`config.mk`:
```
export PLATFORM = ihp-sg13g2
export DESIGN_NAME = qam_demod
export DESIGN_NICKNAME = d
export VERILOG_FILES = /design/src/rtl/qam_pkg.sv /design/src/rtl/qam_corr.sv /design/src/rtl/qam_demod.sv
export SDC_FILE = /design/constraint.sdc
export NUM_CORES = 1
export LEC_CHECK = 0
export BUFFER_PORTS_ARGS = -buffer_cell sg13g2_buf_2
export CORE_ASPECT_RATIO = 1.75
export CORE_MARGIN = 22
export CORE_UTILIZATION = 65
export DETAILED_ROUTE_END_ITERATION = 8
export GPL_TIMING_DRIVEN = 0
export PLACE_DENSITY = 0.83
export SYNTH_ARGS = -nofsm -noshare
export SYNTH_HDL_FRONTEND = slang
export SYNTH_SLANG_ARGS = --single-unit
```
`constraint.sdc`:
```
create_clock -name clk -period 7.31 [get_ports clk]
set_input_delay 2.193 -clock clk [delete_from_list [all_inputs] [get_ports clk]]
set_output_delay 2.193 -clock clk [all_outputs]
set_load 0.1 [all_outputs]
```
`src/rtl/qam_pkg.sv`:
```
// ---------------------------------------------------------------------------
// qam_pkg
//   Shared constants and types for the 4-point QAM modulation link.
//   Holds the 128-entry signed 9-bit carrier tables (amplitude 255, one
//   carrier cycle per symbol period), the symbol period, the 2-bit symbol
//   type with its four encodings, and the symbol decision helper.
//   No ports.
// ---------------------------------------------------------------------------
package qam_pkg;

  localparam int SYM_PERIOD = 128;
  localparam int PHASE_W    = 7;
  localparam int SAMPLE_W   = 9;
  localparam int PROD_W     = 2 * SAMPLE_W;

  localparam logic [PHASE_W-1:0] LAST_PHASE = PHASE_W'(SYM_PERIOD - 1);

  // bit1 = I negative, bit0 = Q positive
  typedef enum logic [1:0] {
    SYM_IP_QN = 2'b00,
    SYM_IP_QP = 2'b01,
    SYM_IN_QN = 2'b10,
    SYM_IN_QP = 2'b11
  } sym_t;

  localparam logic signed [SAMPLE_W-1:0] SIN_TAB [0:SYM_PERIOD-1] = '{
     9'sd0,    9'sd13,   9'sd25,   9'sd37,   9'sd50,   9'sd62,   9'sd74,   9'sd86,
     9'sd98,   9'sd109,  9'sd120,  9'sd131,  9'sd142,  9'sd152,  9'sd162,  9'sd171,
     9'sd180,  9'sd189,  9'sd197,  9'sd205,  9'sd212,  9'sd219,  9'sd225,  9'sd231,
     9'sd236,  9'sd240,  9'sd244,  9'sd247,  9'sd250,  9'sd252,  9'sd254,  9'sd255,
     9'sd255,  9'sd255,  9'sd254,  9'sd252,  9'sd250,  9'sd247,  9'sd244,  9'sd240,
     9'sd236,  9'sd231,  9'sd225,  9'sd219,  9'sd212,  9'sd205,  9'sd197,  9'sd189,
     9'sd180,  9'sd171,  9'sd162,  9'sd152,  9'sd142,  9'sd131,  9'sd120,  9'sd109,
     9'sd98,   9'sd86,   9'sd74,   9'sd62,   9'sd50,   9'sd37,   9'sd25,   9'sd13,
     9'sd0,   -9'sd13,  -9'sd25,  -9'sd37,  -9'sd50,  -9'sd62,  -9'sd74,  -9'sd86,
    -9'sd98,  -9'sd109, -9'sd120, -9'sd131, -9'sd142, -9'sd152, -9'sd162, -9'sd171,
    -9'sd180, -9'sd189, -9'sd197, -9'sd205, -9'sd212, -9'sd219, -9'sd225, -9'sd231,
    -9'sd236, -9'sd240, -9'sd244, -9'sd247, -9'sd250, -9'sd252, -9'sd254, -9'sd255,
    -9'sd255, -9'sd255, -9'sd254, -9'sd252, -9'sd250, -9'sd247, -9'sd244, -9'sd240,
    -9'sd236, -9'sd231, -9'sd225, -9'sd219, -9'sd212, -9'sd205, -9'sd197, -9'sd189,
    -9'sd180, -9'sd171, -9'sd162, -9'sd152, -9'sd142, -9'sd131, -9'sd120, -9'sd109,
    -9'sd98,  -9'sd86,  -9'sd74,  -9'sd62,  -9'sd50,  -9'sd37,  -9'sd25,  -9'sd13
  };

  // Quarter-cycle shifted copy of SIN_TAB
  localparam logic signed [SAMPLE_W-1:0] COS_TAB [0:SYM_PERIOD-1] = '{
     9'sd255,  9'sd255,  9'sd254,  9'sd252,  9'sd250,  9'sd247,  9'sd244,  9'sd240,
     9'sd236,  9'sd231,  9'sd225,  9'sd219,  9'sd212,  9'sd205,  9'sd197,  9'sd189,
     9'sd180,  9'sd171,  9'sd162,  9'sd152,  9'sd142,  9'sd131,  9'sd120,  9'sd109,
     9'sd98,   9'sd86,   9'sd74,   9'sd62,   9'sd50,   9'sd37,   9'sd25,   9'sd13,
     9'sd0,   -9'sd13,  -9'sd25,  -9'sd37,  -9'sd50,  -9'sd62,  -9'sd74,  -9'sd86,
    -9'sd98,  -9'sd109, -9'sd120, -9'sd131, -9'sd142, -9'sd152, -9'sd162, -9'sd171,
    -9'sd180, -9'sd189, -9'sd197, -9'sd205, -9'sd212, -9'sd219, -9'sd225, -9'sd231,
    -9'sd236, -9'sd240, -9'sd244, -9'sd247, -9'sd250, -9'sd252, -9'sd254, -9'sd255,
    -9'sd255, -9'sd255, -9'sd254, -9'sd252, -9'sd250, -9'sd247, -9'sd244, -9'sd240,
    -9'sd236, -9'sd231, -9'sd225, -9'sd219, -9'sd212, -9'sd205, -9'sd197, -9'sd189,
    -9'sd180, -9'sd171, -9'sd162, -9'sd152, -9'sd142, -9'sd131, -9'sd120, -9'sd109,
    -9'sd98,  -9'sd86,  -9'sd74,  -9'sd62,  -9'sd50,  -9'sd37,  -9'sd25,  -9'sd13,
     9'sd0,    9'sd13,   9'sd25,   9'sd37,   9'sd50,   9'sd62,   9'sd74,   9'sd86,
     9'sd98,   9'sd109,  9'sd120,  9'sd131,  9'sd142,  9'sd152,  9'sd162,  9'sd171,
     9'sd180,  9'sd189,  9'sd197,  9'sd205,  9'sd212,  9'sd219,  9'sd225,  9'sd231,
     9'sd236,  9'sd240,  9'sd244,  9'sd247,  9'sd250,  9'sd252,  9'sd254,  9'sd255
  };

  // Map correlation signs onto the symbol; a zero correlation counts as
  // "not negative" for I and "not positive" for Q.
  function automatic sym_t symDecide(input logic iNeg, input logic qPos);
    return sym_t'({iNeg, qPos});
  endfunction

endpackage

```
`src/rtl/qam_corr.sv`:
```
// ---------------------------------------------------------------------------
// qam_corr
//   One correlation channel of the QAM demodulator: carrier table lookup,
//   single-cycle multiply-accumulate and combinational final sum.
//   USE_SIN selects the sine table (Q channel) instead of cosine (I channel).
//
//   Ports:
//     clk       in   sample clock, rising edge
//     reset     in   asynchronous active-low reset
//     phase_i   in   carrier phase of the sample on sample_i
//     accept_i  in   sample_i is accepted on this edge
//     sample_i  in   signed carrier sample
//     fin_o     out  accumulator plus current product (final sum at phase 127)
// ---------------------------------------------------------------------------
module qam_corr
  import qam_pkg::*;
#(
  parameter int ACC_W   = 25,
  parameter bit USE_SIN = 1'b0
) (
  input  logic                       clk,
  input  logic                       reset,
  input  logic [PHASE_W-1:0]         phase_i,
  input  logic                       accept_i,
  input  logic signed [SAMPLE_W-1:0] sample_i,
  output logic signed [ACC_W-1:0]    fin_o
);

  logic signed [SAMPLE_W-1:0] coef;
  logic signed [PROD_W-1:0]   prod;
  logic signed [ACC_W-1:0]    prodExt;
  logic signed [ACC_W-1:0]    acc_q;
  logic signed [ACC_W-1:0]    acc_d;

  // Coefficient for the current phase from the selected carrier table
  always_comb begin
    coef = USE_SIN ? SIN_TAB[phase_i] : COS_TAB[phase_i];
  end

  assign prod    = sample_i * coef;
  assign prodExt = {{(ACC_W-PROD_W){prod[PROD_W-1]}}, prod};
  assign fin_o   = acc_q + prodExt;

  // Accumulate phases 1..126, skip the phase-0 symbol-load slot, and clear
  // on phase 127 since that sample is folded into fin_o by the top level.
  always_comb begin
    acc_d = acc_q;
    if (accept_i) begin
      if (phase_i == LAST_PHASE) begin
        acc_d = '0;
      end else if (phase_i != '0) begin
        acc_d = acc_q + prodExt;
      end
    end
  end

  // Accumulator register
  always_ff @(posedge clk or negedge reset) begin
    if (!reset) begin
      acc_q <= '0;
    end else begin
      acc_q <= acc_d;
    end
  end

endmodule

```
`src/rtl/qam_demod.sv`:
```
// ---------------------------------------------------------------------------
// qam_demod
//   Coherent demodulator for the 4-point QAM carrier. Correlates each
//   128-sample symbol period against the cos (I) and sin (Q) carrier
//   tables and registers one 2-bit symbol per period.
//
//   Optional feature macro: QAM_DEMOD_ERR_EN enables the low-confidence
//   check on sym_err; without it sym_err is tied low.
//
//   Ports:
//     clk           in   sample clock, rising edge
//     reset         in   asynchronous active-low reset
//     sample_in     in   signed 9-bit carrier sample
//     sample_valid  in   sample_in is accepted on this edge
//     sym_out       out  recovered symbol, registered
//     sym_valid     out  one-cycle pulse when the outputs carry a new symbol
//     sym_err       out  low-confidence flag for the current symbol
//     i_corr        out  final cosine correlation of the last symbol
//     q_corr        out  final sine correlation of the last symbol
// ---------------------------------------------------------------------------
module qam_demod
  import qam_pkg::*;
#(
  parameter int ACC_W      = 25,
  parameter int ERR_THRESH = 100000
) (
  input  logic                       clk,
  input  logic                       reset,
  input  logic signed [SAMPLE_W-1:0] sample_in,
  input  logic                       sample_valid,
  output logic [1:0]                 sym_out,
  output logic                       sym_valid,
  output logic                       sym_err,
  output logic signed [ACC_W-1:0]    i_corr,
  output logic signed [ACC_W-1:0]    q_corr
);

  logic [PHASE_W-1:0]      phase_q, phase_d;
  logic                    lastPhase;
  logic signed [ACC_W-1:0] iFin, qFin;

  sym_t                    sym_q, sym_d;
  logic                    symValid_q, symValid_d;
  logic signed [ACC_W-1:0] iCorr_q, iCorr_d;
  logic signed [ACC_W-1:0] qCorr_q, qCorr_d;

  assign lastPhase = sample_valid && (phase_q == LAST_PHASE);

  qam_corr #(.ACC_W(ACC_W), .USE_SIN(1'b0)) u_corrI (
    .clk      (clk),
    .reset    (reset),
    .phase_i  (phase_q),
    .accept_i (sample_valid),
    .sample_i (sample_in),
    .fin_o    (iFin)
  );

  qam_corr #(.ACC_W(ACC_W), .USE_SIN(1'b1)) u_corrQ (
    .clk      (clk),
    .reset    (reset),
    .phase_i  (phase_q),
    .accept_i (sample_valid),
    .sample_i (sample_in),
    .fin_o    (qFin)
  );

  // Phase counter wraps naturally at 128 and holds through valid gaps
  always_comb begin
    phase_d = phase_q;
    if (sample_valid) begin
      phase_d = phase_q + 7'd1;
    end
  end

  // Capture the decision and final correlations on the phase-127 accept;
  // the pulse is simply the registered phase-127 accept so it always drops
  // on the following edge.
  always_comb begin
    symValid_d = lastPhase;
    sym_d      = sym_q;
    iCorr_d    = iCorr_q;
    qCorr_d    = qCorr_q;
    if (lastPhase) begin
      sym_d   = symDecide(iFin[ACC_W-1], !qFin[ACC_W-1] && (qFin != '0));
      iCorr_d = iFin;
      qCorr_d = qFin;
    end
  end

  // Phase and output registers
  always_ff @(posedge clk or negedge reset) begin
    if (!reset) begin
      phase_q    <= '0;
      sym_q      <= SYM_IP_QN;
      symValid_q <= 1'b0;
      iCorr_q    <= '0;
      qCorr_q    <= '0;
    end else begin
      phase_q    <= phase_d;
      sym_q      <= sym_d;
      symValid_q <= symValid_d;
      iCorr_q    <= iCorr_d;
      qCorr_q    <= qCorr_d;
    end
  end

  assign sym_out   = sym_q;
  assign sym_valid = symValid_q;
  assign i_corr    = iCorr_q;
  assign q_corr    = qCorr_q;

`ifdef QAM_DEMOD_ERR_EN
  // One extra bit so negating the most negative correlation cannot overflow
  localparam logic [ACC_W:0] THRESH = (ACC_W+1)'(ERR_THRESH);

  logic signed [ACC_W:0] iWide, qWide;
  logic [ACC_W:0]        iMag, qMag;
  logic                  err_q, err_d;

  assign iWide = {iFin[ACC_W-1], iFin};
  assign qWide = {qFin[ACC_W-1], qFin};
  assign iMag  = iWide[ACC_W] ? -iWide : iWide;
  assign qMag  = qWide[ACC_W] ? -qWide : qWide;

  // Flag the symbol when either axis is too weak to trust its sign
  always_comb begin
    err_d = err_q;
    if (lastPhase) begin
      err_d = (iMag < THRESH) || (qMag < THRESH);
    end
  end

  // Error flag register, updated alongside sym_out
  always_ff @(posedge clk or negedge reset) begin
    if (!reset) begin
      err_q <= 1'b0;
    end else begin
      err_q <= err_d;
    end
  end

  assign sym_err = err_q;
`else
  assign sym_err = 1'b0;
`endif

endmodule

```
==> qor_table.md, run 1 <==
| Result | Value | Unit |
| --- | --- | --- |
| Status | complete, but fails checks | - |
| Violations in the final reports | fanout limit | - |
| Final routed DRC violation total | 0 | - |
| Area share of the leading cell type in the synthesized netlist | 13.7 | % |
| Die outline height | 368 | um |
| Count of mapped cells out of synthesis | 3,424 | - |
| Total setup violations reported at the end of the flow | 0 | - |
| Number of antenna violations at the first check in global routing | 0 | - |
| Via count of the first global-routing pass | 24.8k | - |
| Avg WL per Cell | 32.1 | um |
| Number of buffers inserted during clock tree synthesis | 17 | - |
| Post-Route Skew | 0.0355 | ns |
| First-pass GRT wire length | 175 | mm |
| Routed Antenna Nets | 0 | - |
| Placeable core region | 59,400 | um^2 |
| Via/cell ratio | 7.51 | - |
| Max Cap Viol | 0 | - |
| Shortest period the worst path allows | 7.11 | ns |
| Detailed placer's ending HPWL | 99.2 | mm |
| Post-synth net total | 3,436 | - |
| Slowest stage cell, crit path | sg13g2_buf_1 | - |
| Top cells by area, synth | sg13g2_dfrbpq_1 (14%), sg13g2_xnor2_1 (10%), sg13g2_o21ai_1 (9.8%) | - |
| Layout-stage area growth over the synthesis result | 7.84 | % |
| Number of search-and-repair iterations in the first detailed-routing pass | 8 | - |
| Fraction of the yosys area taken by sequential cells | 13.7 | % |
| Tightest Hold Check Type | flop to flop | - |
| Warnings from Yosys | 1 | - |
| Clock tree sinks | 109 | - |
| Largest stage delay, worst path | 0.28 | ns |
| Overall die area | 84,200 | um^2 |
| Die width | 229 | um |
| GRT Overall Usage | 18.2 | % |
| Diodes inserted | 0 | - |
| Ports | 66 | - |
| Startpoint type of the worst setup path | input port | - |
| Final period util | 97.2 | % |
| Fin cells | 3,721 | - |
| Utilization after layout | 70.7 | % |
| Flip-flop cell with the highest count after synthesis | sg13g2_dfrbpq_1 | - |
| Worst-skew pair later-pin latency | 0.25 | ns |
| Relative slew margins | 81.8 | % |
| Vias after detailed routing | 27.9k | - |
| Cell chosen for the clock root | sg13g2_buf_16 | - |
| Final Net Count | 3,732 | - |
| Tapcells inserted | 0 | - |
| Count of buffers from port buffering | 54 | - |
| Std-Cell Rows | 85 | - |
| Placed cells | 3,683 | - |
| Initial standard-cell utilization of the core | 65.6 | % |
| Pin count of the biggest net entering global routing | 17 | - |
| H-tree depth reported by CTS | 4 | - |
| Total wire length | 119 | mm |
| Max-fanout violation count | 1 | - |
| Required time of the worst setup path | 7.40 | ns |
| Max Clock Freq | 0.141 | GHz |
| Clock-pin transition on the worst setup and hold timing paths | 0.03 | ns |
| Drt initial violations | 3,422 | - |
| Global placer's final weighted congestion | 0.701 | - |
| Most frequent cell after synthesis | sg13g2_o21ai_1 | - |
| Final Hold Fails | 0 | - |
| Number of slew-limit violations in the final report | 0 | - |
| Mean area per synthesized cell | 11.4 | um^2 |
| Number of buffers inserted for hold repair after clock tree synthesis | 0 | - |
| Share of post-route cells with drive strength above 1 | 8.90 | % |
| Critical Path Fanout Max | 8 | - |
| Number of distinct library cells after synthesis | 43 | - |
| Synth top cells by count | sg13g2_o21ai_1 (419), sg13g2_nand2_1 (390), sg13g2_nor2_1 (284), sg13g2_buf_1 (276), sg13g2_xnor2_1 (271) | - |
| Worst Path Arrival | 7.19 | ns |
| Max Buffers Root-to-Sink | 2 | - |
| Worst slew pin tran | 0.456 | ns |
| CTS tree | built | - |
| Cell area after synthesis | 38,900 | um^2 |
| Type of destination of the critical path | flop | - |
| Post-synthesis register bit count | 109 | - |
| Synth area leader | sg13g2_dfrbpq_1 | - |
| Worst setup path category | input port to flop | - |
| RSZ-0062 raised after global routing | no | - |
| Total overflow reported by the global router | 0 | - |
[flip-flops by register name, summed over array words and instances (netlist names)]
name,count
u_corrQ.acc_q,25
sym_valid,1
phase_q,7
u_corrI.acc_q,25
sym_out,2
i_corr,24
q_corr,25
[cells in the final DEF, fill, tap and decap left out, drive strengths merged, types with 24 or more instances in the layout]
cell,instances
nand2b,60
and3,43
inv,94
a221oi,93
a21o,108
o21ai,419
dfrbpq,109
nand3,112
nand2,395
or3,34
nand3b,24
or2,61
nor4,41
and2,96
buf,746
a21oi,237
xor2,89
nand4,39
xnor2,271
mux2,48
a22oi,102
nor2,287
nor2b,68
nor3,106
[stage by stage]
step | TNS, ns | setup WS, ns | hold WS, ns | area, um^2
after floorplan | 0 | 1.11 | 0.268 | 38900
after global placement | 0 | 0.0341 | 0.270 | 39400
after detailed placement | -1.82 | -0.349 | 0.275 | 40900
after CTS | 0 | 0.106 | 0.283 | 41700
after global routing | 0 | 0.000868 | 0.295 | 42000
final | 0 | 0.204 | 0.283 | 42000
[path summary, 6_finish.rpt]
| check | start | endpoint | slack, ns | cells after the start |
|---|---|---|---|---|
| worst max register to register | phase_q[1]$_DFFE_PN0P_ | i_corr[23]$_DFFE_PN0P_ | 0.39 | 49 |
| min in group asynchronous | reset | phase_q[5]$_DFFE_PN0P_ | 2.44 | 2 |
| max in group asynchronous | reset | u_corrQ.acc_q[15]$_DFFE_PN0P_ | 3.91 | 6 |
| worst min-delay path | q_corr[13]$_DFFE_PN0P_ | q_corr[13]$_DFFE_PN0P_ | 0.28 | 2 |
| worst min register to register | q_corr[13]$_DFFE_PN0P_ | q_corr[13]$_DFFE_PN0P_ | 0.28 | 2 |
| worst max-delay path | sample_in[3] | sym_out[0]$_DFFE_PN0P_ | 0.20 | 35 |
[repair_timing]
item,4_1_cts,5_1_grt
setup buffers,1,17
endpoints found under the hold margin,0,0
resized for setup,0,35
setup endpoints to repair,4,18
pin swaps,1,12
[routing by layer]
layer   vias to the layer above  GRT usage (%)  wire [um]
Metal2                    12442           44.0      48700
Metal5                        -              0       1620
Metal1                    12370              -          -
Metal4                      379           10.9      29700
Metal3                     2753           21.4      39200
[final cells by class]
type,count,area (um^2)
plain buffers,452,4780
inverters,91,508
repair buffers,277,2200
flip-flops and latches,109,5340
clock buffers,17,771
fillers,3189,17400
multi-input cells,2771,28400
clock inverters,3,16.3
tie cells,1,7.26
[cells by family after synthesis]
group                  share of synthesized area [%]
flip-flops                                      13.7
multiplexers                                    2.24
AO/OA/AOI/OAI                                   25.2
XOR/XNOR                                        13.4
other                                         0.0186
AND/OR/NAND/NOR                                 31.8
buffers and inverters                           13.6
[worst max-delay path, delay by kind of cell]
family          cells  cell delay [ns]
xor+xnor            2             0.32
simple gates        8             0.87
buf+inv            10             1.58
compound gates     14             2.02
mux                 1             0.23
Power of run 1 is not shown: default switching activity piles up to over one toggle a cycle in this logic, so the estimate is an artifact.
==> run 2, diff against run 1 <==
CORE_UTILIZATION = 50   (was 65)
PLACE_DENSITY = 0.67   (was 0.83)
==> qor_table.md, run 2 (synthesis results as in run 1) <==
| Result | Value | Unit | Change |
| --- | --- | --- | --- |
| Violations in the final reports | fanout limit | - |  |
| Placeable core region | 77,300 | um^2 | +30% |
| Ports | 66 | - | unchanged |
| Family of cells with the greatest summed delay on the critical path | buffers and inverters | - |  |
| WP depth | 49 | - | +40% |
| CTS tree | built | - |  |
| Vias after detailed routing | 27.3k | - | -2.2% |
| Most frequent standard cell in the layout excluding fill and tap cells | sg13g2_buf_1 | - |  |
| GRT Overall Usage | 15.3 | % | -2.9 points |
| Detailed placer's ending HPWL | 105 | mm | +6.2% |
| Worst-skew pair later-pin latency | 0.24 | ns | about the same |
| Worst slew pin tran | 0.518 | ns | +0.0615 ns |
| Overall die area | 105,000 | um^2 | +25% |
| Number of cells on the worst hold path | 2 | - | unchanged |
| Via/cell ratio | 7.35 | - | -2.2% |
| Die width | 255 | um | +11% |
| Final Net Count | 3,730 | - | -0.054% |
| Routed wire length on Metal3 | 41.3 | mm | +5.3% |
| Number of antenna violations at the first check in global routing | 0 | - | unchanged |
| Drt initial violations | 3,146 | - | -8.1% |
| Utilization after layout | 54.4 | % | -16 points |
| Required time of the worst setup path | 7.42 | ns | +0.02 ns |
| Final Hold Fails | 0 | - | unchanged |
| Number of slew-limit violations in the final report | 0 | - | unchanged |
| First-pass GRT wire length | 182 | mm | +3.6% |
| Layout-stage area growth over the synthesis result | 7.88 | % | about the same |
| Post-Route Skew | 0.0219 | ns | -0.0137 ns |
| Total setup violations reported at the end of the flow | 0 | - | unchanged |
| Clock-pin transition on the worst setup and hold timing paths | 0.03 | ns | about the same |
| Number of buffers inserted during clock tree synthesis | 17 | - | unchanged |
| Most frequent cells in the layout | sg13g2_buf_1 (462), sg13g2_o21ai_1 (419), sg13g2_nand2_1 (389), sg13g2_nor2_1 (281), sg13g2_xnor2_1 (271) | - |  |
| Max Clock Freq | 0.142 | GHz | +1.2% |
| H-tree depth reported by CTS | 4 | - | unchanged |
| Diodes inserted | 0 | - | unchanged |
| Worst setup path category | flop to flop | - |  |
| Max-fanout violation count | 1 | - | unchanged |
| Avg WL per Cell | 33.8 | um | +5.4% |
| Slowest stage cell, crit path | sg13g2_buf_1 | - |  |
| Shortest period the worst path allows | 7.02 | ns | -0.0823 ns |
| Largest stage delay, worst path | 0.27 | ns | about the same |
| Status | complete, but fails checks | - |  |
| Type of destination of the critical path | flop | - |  |
| Startpoint type of the worst setup path | flop | - |  |
| Count of buffers from port buffering | 54 | - | unchanged |
| Global placer's final weighted congestion | 0.792 | - | +13% |
| Worst Path Arrival | 7.13 | ns | -0.06 ns |
| Share of post-route cells with drive strength above 1 | 9.01 | % | +0.11 points |
| Cell chosen for the clock root | sg13g2_buf_16 | - |  |
| Die outline height | 413 | um | +12% |
| Number of buffer and inverter stages on the critical path | 19 | - | +9 |
| Routed length on Metal4 | 27.2 | mm | -8.4% |
| Total overflow reported by the global router | 0 | - | unchanged |
| Relative slew margins | 79.3 | % | -2.5 points |
| Max Buffers Root-to-Sink | 2 | - | unchanged |
| Tapcells inserted | 0 | - | unchanged |
| Total wire length | 126 | mm | +5.3% |
| Max Cap Viol | 0 | - | unchanged |
| Via count of the first global-routing pass | 24.5k | - | -0.95% |
| Initial standard-cell utilization of the core | 50.4 | % | -15 points |
| Final period util | 96.1 | % | -1.1 points |
| Final routed DRC violation total | 0 | - | unchanged |
| Number of cell instances on the worst register-to-register path | 49 | - | unchanged |
| Number of search-and-repair iterations in the first detailed-routing pass | 8 | - | unchanged |
| Pin count of the biggest net entering global routing | 17 | - | unchanged |
| Routed Antenna Nets | 0 | - | unchanged |
| Metal2 wire length | 56.1 | mm | +15% |
| Std-Cell Rows | 97 | - | +14% |
| Critical Path Fanout Max | 8 | - | unchanged |
| Tightest Hold Check Type | flop to flop | - |  |
| Clock tree sinks | 109 | - | unchanged |
## run 2: cell count changes in the layout (fill, tap and decap cells not counted), sizes merged
cell / change
buf: -2
## run 2: final cells by class
type / instances / area (um^2)
plain buffers: 452 / 4780
clock buffers: 17 / 771
clock inverters: 3 / 16.3
fillers: 4769 / 35300
inverters: 91 / 510
multi-input cells: 2771 / 28400
flip-flops and latches: 109 / 5340
tie cells: 1 / 7.26
repair buffers: 275 / 2220
## run 2: per-layer routing
layer	global-route usage [%]	vias to the layer above	part of all wire, %
Metal3	17.8	2332	33
Metal1	-	12385	-
Metal4	7.41	248	22
Metal2	39.3	12359	45
Metal5	0.0132	-	0.78
## run 2: metrics by stage
stage                     area [um^2]  std cells  setup slack (ns)  TNS (ns)  hold WS [ns]
after floorplan                 38900       3424              1.11         0         0.268
after global placement          39400       3478           -0.0513   -0.0669         0.271
after detailed placement        40900       3680            -0.437     -3.13         0.275
after CTS                       41700       3702            0.0485         0         0.283
after global routing            42000       3719          -0.00184  -0.00184         0.302
final                           42000       3719             0.286         0         0.279
## run 2: worst reg2reg max path, delay by kind of cell (launching register included)
family	cells	stage delay, ns
buffers and inverters	19	3.07
AO/OA/AOI/OAI	15	1.55
XOR/XNOR	5	0.99
AND/OR/NAND/NOR	9	0.87
multiplexers	1	0.24
flip-flops	1	0.19
## run 2: path summary, 6_finish.rpt
| kind | endpoint | slack (ns) | from |
|---|---|---|---|
| max in group asynchronous | q_corr[12]$_DFFE_PN0P_ | 4.08 | reset |
| worst min-delay path | i_corr[23]$_DFFE_PN0P_ | 0.28 | i_corr[23]$_DFFE_PN0P_ |
| worst max register to register | u_corrI.acc_q[23]$_DFFE_PN0P_ | 0.29 | phase_q[1]$_DFFE_PN0P_ |
| worst min register to register | i_corr[23]$_DFFE_PN0P_ | 0.28 | i_corr[23]$_DFFE_PN0P_ |
| min in group asynchronous | phase_q[2]$_DFFE_PN0P_ | 2.47 | reset |
| worst max-delay path | u_corrI.acc_q[23]$_DFFE_PN0P_ | 0.29 | phase_q[1]$_DFFE_PN0P_ |
## run 2: timing repair
action,4_1_cts,5_1_grt
hold buffers,0,0
resized for setup,1,38
setup endpoints to repair,10,19
pin swaps,1,11
setup buffers,2,16
Power of run 2 is left out for the same reason.
==> run 3, diff against run 2 <==
CORE_UTILIZATION = 60   (was 50)
PLACE_DENSITY = 0.78   (was 0.67)
==> qor_table.md, run 3 (synthesis results as in run 1) <==
| Result | Value | Unit | Change |
| --- | --- | --- | --- |
| Most frequent cells in the layout | sg13g2_buf_1 (478), sg13g2_o21ai_1 (419), sg13g2_nand2_1 (388), sg13g2_nor2_1 (281), sg13g2_xnor2_1 (271) | - |  |
| Die outline height | 381 | um | -7.8% |
| Filler cell count | 3,555 | - | -25% |
| Via/cell ratio | 7.45 | - | +1.3% |
| Share of post-route cells with drive strength above 1 | 8.80 | % | -0.21 points |
| Worst hold endpoint | q_corr[4]$_DFFE_PN0P_ | - |  |
| Startpoint of the worst register-to-register path | phase_q[1]$_DFFE_PN0P_ | - |  |
| Detailed placer's ending HPWL | 99.8 | mm | -5.2% |
| Most frequent cell on the critical path | sg13g2_buf_1 | - |  |
| Number of search-and-repair iterations in the first detailed-routing pass | 9 | - | +1 |
| Max Clock Freq | 0.142 | GHz | -0.54% |
| Tightest Hold Check Type | flop to flop | - |  |
| Clock-pin transition on the worst setup and hold timing paths | 0.03 | ns | about the same |
| Ports | 66 | - | unchanged |
| Metal2 wire length | 50.2 | mm | -10% |
| Largest stage delay, worst path | 0.32 | ns | +0.05 ns |
| Critical Path Fanout Max | 8 | - | unchanged |
| Layout-stage area growth over the synthesis result | 7.90 | % | about the same |
| Max Cap Viol | 0 | - | unchanged |
| Clock tree sinks | 109 | - | unchanged |
| Number of antenna violations at the first check in global routing | 0 | - | unchanged |
| Pin count of the biggest net entering global routing | 17 | - | unchanged |
| RSZ-0062 raised after global routing | no | - |  |
| Startpoint type of the worst setup path | input port | - |  |
| Worst slew pin tran | 0.480 | ns | -0.0381 ns |
| Count of buffers from port buffering | 54 | - | unchanged |
| Required time of the worst setup path | 7.43 | ns | about the same |
| Number of cell instances on the worst register-to-register path | 49 | - | unchanged |
| Overall die area | 90,100 | um^2 | -14% |
| Final TNS setup | 0 | ns | unchanged |
| Final Hold Fails | 0 | - | unchanged |
| Number of buffers inserted during clock tree synthesis | 17 | - | unchanged |
| Placeable core region | 64,000 | um^2 | -17% |
| Max Buffers Root-to-Sink | 2 | - | unchanged |
| Hold Path Origin | q_corr[4]$_DFFE_PN0P_ | - |  |
| H-tree depth reported by CTS | 4 | - | unchanged |
| Routed length on Metal4 | 28.4 | mm | +4.1% |
| Final period util | 96.6 | % | +0.52 points |
| Type of destination of the critical path | flop | - |  |
| Most frequent standard cell in the layout excluding fill and tap cells | sg13g2_buf_1 | - |  |
| CTS tree | built | - |  |
| Total overflow reported by the global router | 0 | - | unchanged |
| Initial standard-cell utilization of the core | 60.8 | % | +10 points |
| Diodes inserted | 0 | - | unchanged |
| Worst setup margin | 0.248 | ns | -0.0384 ns |
| First-pass GRT wire length | 177 | mm | -2.9% |
| Max-fanout violation count | 1 | - | unchanged |
| Number of slew-limit violations in the final report | 0 | - | unchanged |
| Capture instance of the worst register-to-register path | u_corrI.acc_q[23]$_DFFE_PN0P_ | - |  |
| Std-Cell Rows | 88 | - | -9.3% |
| Relative slew margins | 80.9 | % | +1.5 points |
| Avg WL per Cell | 32.1 | um | -4.9% |
| Global placer's final weighted congestion | 0.727 | - | -8.1% |
| Area taken by multi-input logic gates | 28,400 | um^2 | about the same |
| Die width | 237 | um | -7.2% |
| Routed wire length on Metal3 | 39.6 | mm | -4.1% |
| Worst setup path category | input port to flop | - |  |
| Routed Antenna Nets | 0 | - | unchanged |
| Worst Path Arrival | 7.18 | ns | +0.05 ns |
| Via count of the first global-routing pass | 24.5k | - | -0.086% |
| Status | complete, but fails checks | - |  |
| Final Net Count | 3,739 | - | +0.24% |
| Worst-skew pair later-pin latency | 0.32 | ns | +0.08 ns |
| Tapcells inserted | 0 | - | unchanged |
| Final-layout worst hold slack | 0.280 | ns | +0.000592 ns |
| Total wire length | 120 | mm | -4.7% |
| Slowest stage cell, crit path | sg13g2_nor4_1 | - |  |
| Cell chosen for the clock root | sg13g2_buf_16 | - |  |
| Number of cells on the worst hold path | 2 | - | unchanged |
| Reg2Reg Setup Slack | 0.37 | ns | +0.08 ns |
| GRT Overall Usage | 17.2 | % | +1.9 points |
| Vias after detailed routing | 27.8k | - | +1.6% |
| Violations in the final reports | DRC, fanout limit | - |  |
| Total setup violations reported at the end of the flow | 0 | - | unchanged |
| Post-Route Skew | 0.111 | ns | +0.0896 ns |
| Worst setup slack after placement | -0.385 | ns | +0.0524 ns |
| Drt initial violations | 3,378 | - | +7.4% |
| Final routed DRC violation total | 4 | - | +4 |
| Shortest period the worst path allows | 7.06 | ns | +0.0384 ns |
| Register area | 5340 | um^2 | unchanged |
## run 3: cell count changes in the layout (fill, tap and decap cells not counted), sizes merged
cell / previous run / this run
buf: 744 / 753
## run 3: worst max-delay path: cells and delay by family
family / cells / cell delay [ns]
AO/OA/AOI/OAI: 11 / 1.37
XOR/XNOR: 2 / 0.30
buffers and inverters: 10 / 1.83
multiplexers: 1 / 0.16
AND/OR/NAND/NOR: 10 / 1.31
## run 3: worst max path at each step
stage	startpoint	endpoint	slack (ns)	cells after the start
after floorplan	sample_in[2]	sym_out[0]$_DFFE_PN0P_	1.11	37
after global placement	sample_in[2]	sym_out[0]$_DFFE_PN0P_	-0.03	32
after detailed placement	sample_in[2]	sym_out[0]$_DFFE_PN0P_	-0.39	35
after CTS	sample_in[2]	sym_out[0]$_DFFE_PN0P_	0.08	34
after global routing	phase_q[1]$_DFFE_PN0P_	sym_out[1]$_DFFE_PN0P_	0.004	49
final	sample_in[6]	sym_out[0]$_DFFE_PN0P_	0.25	34
## run 3: through the flow
stage               instances  cell area, um^2  utilization (%)
floorplan                3424            38900                -
global placement         3478            39400             61.6
detailed placement       3683            40900             63.9
CTS                      3704            41700             65.1
global route             3728            42000             65.6
finish                   3728            42000             65.6
## run 3: repair_timing
action | 4_1_cts | 5_1_grt
pin swaps | 1 | 12
hold buffers | 0 | 0
gates resized for setup | 0 | 30
setup endpoints to repair | 5 | 19
setup buffers | 1 | 23
## run 3: area by class of cell
class	instances	area share (%)
tie cells	1	0.0173
plain buffers	452	11.4
multi-input cells	2771	67.5
clock buffers	17	1.84
repair buffers	284	5.30
inverters	91	1.21
clock inverters	3	0.0389
flip-flops and latches	109	12.7
## run 3: metal layers
metal	share of wire [%]	track usage, %	vias to the layer above
Metal1	-	-	12394
Metal2	42	43.0	12394
Metal5	1.3	0	-
Metal3	33	20.3	2611
Metal4	24	9.25	357
Power of run 3 is left out for the same reason.
